--- config.mk ---
export PLATFORM = asap7
export DESIGN_NAME = ahb_slave_resp_mux
export DESIGN_NICKNAME = d
export VERILOG_FILES = /design/src/rtl/ahb_slave_resp_mux.sv
export SDC_FILE = /design/constraint.sdc
export NUM_CORES = 1
export LEC_CHECK = 0
export BUFFER_PORTS_ARGS = -buffer_cell BUFx2_ASAP7_75t_R
export CORE_MARGIN = 1
export CORE_UTILIZATION = 43
export CORNER = TC
export DETAILED_ROUTE_END_ITERATION = 8
export PLACE_DENSITY = 0.84
export RECOVER_POWER = 25
export SETUP_SLACK_MARGIN = 40.0
export SYNTH_ARGS = -nofsm -noshare
export SYNTH_HDL_FRONTEND = slang
export SYNTH_SLANG_ARGS = --single-unit
--- constraint.sdc ---
# times in ps, capacitances in fF
create_clock -name Hclk -period 260 [get_ports Hclk]
set_clock_uncertainty 5 [all_clocks]
set_input_delay 13 -clock Hclk [delete_from_list [all_inputs] [get_ports Hclk]]
set_output_delay 13 -clock Hclk [all_outputs]
set_load 5 [all_outputs]
--- src/rtl/ahb_slave_resp_mux.sv ---
// AHB-Lite slave-to-master response mux with registered data-phase select, built-in default slave and wait-state watchdog.
// Latency: data phase one cycle after accepted address phase, zero-cycle combinational muxing; backpressure: Hready_out low holds state and select.
module ahb_slave_resp_mux #(
    parameter int NUM_SLAVES = 4,
    parameter int DATA_WIDTH = 32,
    parameter int TIMEOUT    = 16
) (
    input  logic                             Hclk,
    input  logic                             Hresetn,
    input  logic [NUM_SLAVES-1:0]            Hsel_vec,
    input  logic [1:0]                       Htrans,
    input  logic [NUM_SLAVES*DATA_WIDTH-1:0] Hrdata_bus,
    input  logic [NUM_SLAVES-1:0]            Hready_out_bus,
    input  logic [NUM_SLAVES-1:0]            Hresp_bus,
    input  logic                             timeout_clr,
    output logic [DATA_WIDTH-1:0]            Hrdata,
    output logic                             Hready_out,
    output logic                             Hresp,
    output logic                             timeout_flag
);

    localparam int SEL_W = (NUM_SLAVES > 1) ? $clog2(NUM_SLAVES) : 1;
    localparam int HIT_W = $clog2(NUM_SLAVES + 1);
    localparam int CNT_W = (TIMEOUT > 0) ? $clog2(TIMEOUT + 1) : 1;
    localparam logic [CNT_W-1:0] CNT_MAX = CNT_W'(TIMEOUT);

    typedef enum logic [1:0] {
        ST_DEF,
        ST_SLAVE,
        ST_ERR1,
        ST_ERR2
    } state_t;

    state_t            state;
    state_t            state_nxt;
    logic [SEL_W-1:0]  dsel;
    logic [SEL_W-1:0]  dsel_nxt;
    logic [HIT_W-1:0]  hit_cnt;
    logic [SEL_W-1:0]  hit_idx;
    logic              trans_active;
    logic              capture;
    logic [DATA_WIDTH-1:0] lane_dat;
    logic              lane_rdy;
    logic              lane_resp;
    logic [CNT_W-1:0]  wait_cnt;
    logic              wait_inc;
    logic              wd_hit;

    assign trans_active = (Htrans == 2'b10) || (Htrans == 2'b11);

    // Population count and index of the decoder select; index is only used when exactly one bit is set.
    always_comb begin
        hit_cnt = '0;
        hit_idx = '0;
        for (int i = 0; i < NUM_SLAVES; i++) begin
            if (Hsel_vec[i]) begin
                hit_cnt = hit_cnt + HIT_W'(1);
                hit_idx = SEL_W'(i);
            end
        end
    end

    always_comb begin
        lane_dat  = '0;
        lane_rdy  = 1'b0;
        lane_resp = 1'b0;
        for (int i = 0; i < NUM_SLAVES; i++) begin
            if (dsel == SEL_W'(i)) begin
                lane_dat  = Hrdata_bus[i*DATA_WIDTH +: DATA_WIDTH];
                lane_rdy  = Hready_out_bus[i];
                lane_resp = Hresp_bus[i];
            end
        end
    end

    always_comb begin
        Hrdata     = '0;
        Hready_out = 1'b1;
        Hresp      = 1'b0;
        case (state)
            ST_SLAVE: begin
                Hrdata     = lane_dat;
                Hready_out = lane_rdy;
                Hresp      = lane_resp;
            end
            ST_ERR1: begin
                Hready_out = 1'b0;
                Hresp      = 1'b1;
            end
            ST_ERR2: begin
                Hresp      = 1'b1;
            end
            default: ;
        endcase
    end

    assign capture = Hready_out && (state != ST_ERR1);

    always_comb begin
        state_nxt = state;
        dsel_nxt  = dsel;
        if (state == ST_ERR1) begin
            state_nxt = ST_ERR2;
        end else if (capture) begin
            if (!trans_active) begin
                state_nxt = ST_DEF;
            end else if (hit_cnt == HIT_W'(1)) begin
                state_nxt = ST_SLAVE;
                dsel_nxt  = hit_idx;
            end else begin
                state_nxt = ST_ERR1;
            end
        end
    end

    always_ff @(posedge Hclk or negedge Hresetn) begin
        if (!Hresetn) begin
            state <= ST_DEF;
            dsel  <= '0;
        end else begin
            state <= state_nxt;
            dsel  <= dsel_nxt;
        end
    end

    // With TIMEOUT=0 CNT_MAX is 0, so the counter never moves and wd_hit never fires.
    assign wait_inc = (state == ST_SLAVE) && !Hready_out && (wait_cnt != CNT_MAX);
    assign wd_hit   = wait_inc && (wait_cnt == CNT_MAX - CNT_W'(1));

    always_ff @(posedge Hclk or negedge Hresetn) begin
        if (!Hresetn) begin
            wait_cnt     <= '0;
            timeout_flag <= 1'b0;
        end else begin
            if (capture) begin
                wait_cnt <= '0;
            end else if (wait_inc) begin
                wait_cnt <= wait_cnt + CNT_W'(1);
            end
            if (wd_hit) begin
                timeout_flag <= 1'b1;
            end else if (timeout_clr) begin
                timeout_flag <= 1'b0;
            end
        end
    end

endmodule

==> flow_summary.ini <==
[sta]
rsz0062_at_grt = yes
timing.max_slew.rel_slack = 0.702
finalHoldWorstSlack_ps = 5.16
finalMaxSlewViolations = 0
post-route-period-util = 1.17
finalWorstPathRequiredPeriod_ps = 304
tightestPinTransition_ps = 95.3
highest_clock_rate_mhz = 3290
setup-violations-final = 43
finalHoldViolations = 0
postLayoutSetupSlackWorst_ps = -44.4

[setup_path]
crit-reg2reg-launch = dsel[0]
critical_path.most_common_cell = BUFx6f_ASAP7_75t_R
critical_path.top_delay_family = buffers and inverters
cp-start-kind = register
reg2reg_setup_slack_ps = -32
worstPathMaxFanout = 16
critical_path_required_ps = 242
worst_r2r_path_depth = 9
critPathArrivalTime_ps = 286
worstReg2RegEnd = dsel[0]
cp_cell_sequence = BUFx6f -> BUFx12f -> AND2x2 -> AO21x1 -> OR2x2 -> OA211x2 -> BUFx6f
criticalPathCategory = register to output port
critical-path-slowest-cell = DFFASRHQNx1_ASAP7_75t_R
worst_path_largest_cell_delay_ps = 66
critPathCaptureType = output port
critical_path_buf_inv_count = 3

[finish]
number_of_nets_at_the_end_of_the_flow = 636
post_layout_nonfiller_instances = 550
diodes_inserted = 0
mostFrequentLayoutCell = BUFx2_ASAP7_75t_R
most-common-layout-cells = BUFx2_ASAP7_75t_R (151), AO21x1_ASAP7_75t_R (69), AND2x2_ASAP7_75t_R (65)
drive_gt1_frac = 0.745
syn2layout_area_growth_pct = 68.2

[yosys]
syn_area_per_cell_um2 = 0.101
yosys_warnings = 1
synth_xor_xnor_area_share = 0.00542
syn_inst = 292
ys_dominant_reg_cell = DFFASRHQNx1_ASAP7_75t_R
ys_seq_area_frac = 0.128
dominant_combinational_cell_family_by_area_after_synthesis = compound AO/OA/AOI/OAI gates
asr_flop_ratio_synth = 1.00
synth_simple_gate_area_frac = 0.370
synth.area.top_cells = AO21x1_ASAP7_75t_R (20%), AND2x2_ASAP7_75t_R (20%), OA211x2_ASAP7_75t_R (14%)
synth.largest_area_cell = AO21x1_ASAP7_75t_R
synth.ff_latch_count = 10
synth_compound_gate_area_share = 0.407
synth_top_area_share = 0.204
count_of_distinct_cell_types_in_the_synthesized_netlist = 29
synth.cell_area_um2 = 29.6
adder_cell_share_of_the_synthesized_area = 0

[routing]
dr_total_vias = 3576
wl_per_cell_um = 1.92
ant_nets = 0
drc = 0
detail_route.vias_per_cell = 6.50
finalWirelength_um = 1060
drt_iter0_markers = 77
dr.pass1.iters = 4

[clock_network]
clkTransAtPathRegs_ps = 21
cts_made_buffers = 3
clock_tree.root_cell = BUFx2_ASAP7_75t_R
clock_sink_count = 10
htree_num_levels = 1
clock_path_buffers = 2
clock_latency_of_the_later_clocked_register_in_the_worst_skew_pair_ps = 39
tritoncts = built

[global_route]
grt_pass1_vias = 3429
grt.overflow.total = 0
grt_pass1_wl_um = 1640
pin_count_of_the_biggest_net_entering_global_routing = 35
overall_track_demand_over_capacity_in_global_routing = 0.118

[floorplanning]
die_h_um = 10.3
core.rowCount = 30
fp.coreArea_um2 = 66.9
floorplan.die_area_um2 = 106
floorplan.io_pins = 180
die_w_um = 10.3
initial_utilization = 0.442

[placed_design]
placedCellCount = 528
port_buffers = 178
place.gp.congestion = 0.557
dpl.hpwl_um = 814

[power_and_ir_drop]
irDropWorstVdd_mv = 6.53
total_leakage_power_nw = 52.7
power_density_nw_per_um2 = 22700

[run]
drv_cap = 0

[hold_path]
worstHoldPathType = input port to register
worstHoldStart = timeout_clr
hold_end = timeout_flag
number_of_cells_on_the_worst_hold_path = 4

[status]
violated_checks = setup timing
outcome = complete, but fails checks
[cell type report]
class / count / area [µm²]
clock buffers: 4 / 0.394
multi-input cells: 243 / 23.4
inverters: 14 / 0.744
fillers: 360 / 17.1
repair buffers: 209 / 19.2
well taps: 60 / 1.75
flip-flops and latches: 10 / 3.79
tie cells: 10 / 0.437
[report_power, final]
part	internal, W	switching, W
combinational	0.000575	0.000451
sequential	0.0000527	0.0000118
clock	0.0000246	0.0000165
[repair_timing]
| action | CTS | global route |
|---|---|---|
| setup buffers | 9 | 3 |
| endpoints found under the setup margin | 44 | 44 |
| resized for setup | 116 | 3 |
| hold endpoints to repair | 11 | 0 |
| gates cloned | 2 | 0 |
| hold buffers | 4 | 0 |
| pin swaps | 3 | 1 |
[worst register-to-register path, stage delays in order (launching register included)]
cell	delay, ps
DFFASRHQNx1_ASAP7_75t_R	64
BUFx6f_ASAP7_75t_R	28
BUFx12f_ASAP7_75t_R	22
OR2x2_ASAP7_75t_R	25
OAI21x1_ASAP7_75t_R	14
AO221x2_ASAP7_75t_R	47
INVx4_ASAP7_75t_R	14
BUFx6f_ASAP7_75t_R	19
AO21x1_ASAP7_75t_R	19
OA21x2_ASAP7_75t_R	22
[registers in the layout, indices dropped and copies added (netlist names)]
register,cells
wait_cnt,5
dsel,2
state,2
timeout_flag,1
[through the flow]
stage | power (W) | instance area, µm² | setup TNS (ps) | util | setup WS, ps
4_1_cts | 0.00112 | 49.4 | -1370 | 0.739 | -39.4
5_1_grt | 0.00117 | 49.8 | -1806 | 0.744 | -51.1
3_5_place_dp | 0.000888 | 44.3 | -321 | 0.663 | -15.1
3_3_place_gp | 0.000880 | 44.3 | -241 | 0.663 | -11.5
2_1_floorplan | 0.000751 | 30.6 | 0 | - | 9.44
6_report | 0.00113 | 49.8 | -1494 | 0.744 | -44.4
[routing by layer]
layer,wire [µm],up-vias,global-route usage
M1,-,1396,-
M2,365,1765,0.247
M3,469,335,0.231
M4,158,78,0.0539
M5,63,2,0.0421
M6,0,0,0
M7,0,-,0
[worst max-delay path by stage]
stage            endpoint  depth (start not counted)     from  slack [ps]
2_1_floorplan     dsel[0]                          6  dsel[0]           9
3_3_place_gp   Hrdata[22]                          6  dsel[0]         -11
3_5_place_dp   Hrdata[21]                          6  dsel[0]         -15
4_1_cts        Hrdata[19]                          6  dsel[0]         -39
5_1_grt         Hrdata[3]                          7  dsel[0]         -51
6_report        Hrdata[3]                          7  dsel[0]         -44
[synth_stat cells, types with 3 or more instances]
cell                     count
OA21x2_ASAP7_75t_R           5
OA211x2_ASAP7_75t_R         35
AOI21x1_ASAP7_75t_R          3
BUFx2_ASAP7_75t_R           20
AO21x1_ASAP7_75t_R          69
DFFASRHQNx1_ASAP7_75t_R     10
OR2x2_ASAP7_75t_R           35
NAND2x1_ASAP7_75t_R          4
INVx1_ASAP7_75t_R           11
NOR2x1_ASAP7_75t_R           4
BUFx3_ASAP7_75t_R            3
AND2x2_ASAP7_75t_R          67
AND3x1_ASAP7_75t_R           8
[logic make-up (layout without fill, tap and decap cells)]
family                    count (synthesis)  after routing
other                                     1             10
buffers and inverters                    38            227
xor gates and xnor gates                  1              1
AOI/OAI and AO/OA                       119            119
DFF                                      10             10
and+or+nand+nor                         123            123
No activity file was read; power rests on OpenSTA's default activity.
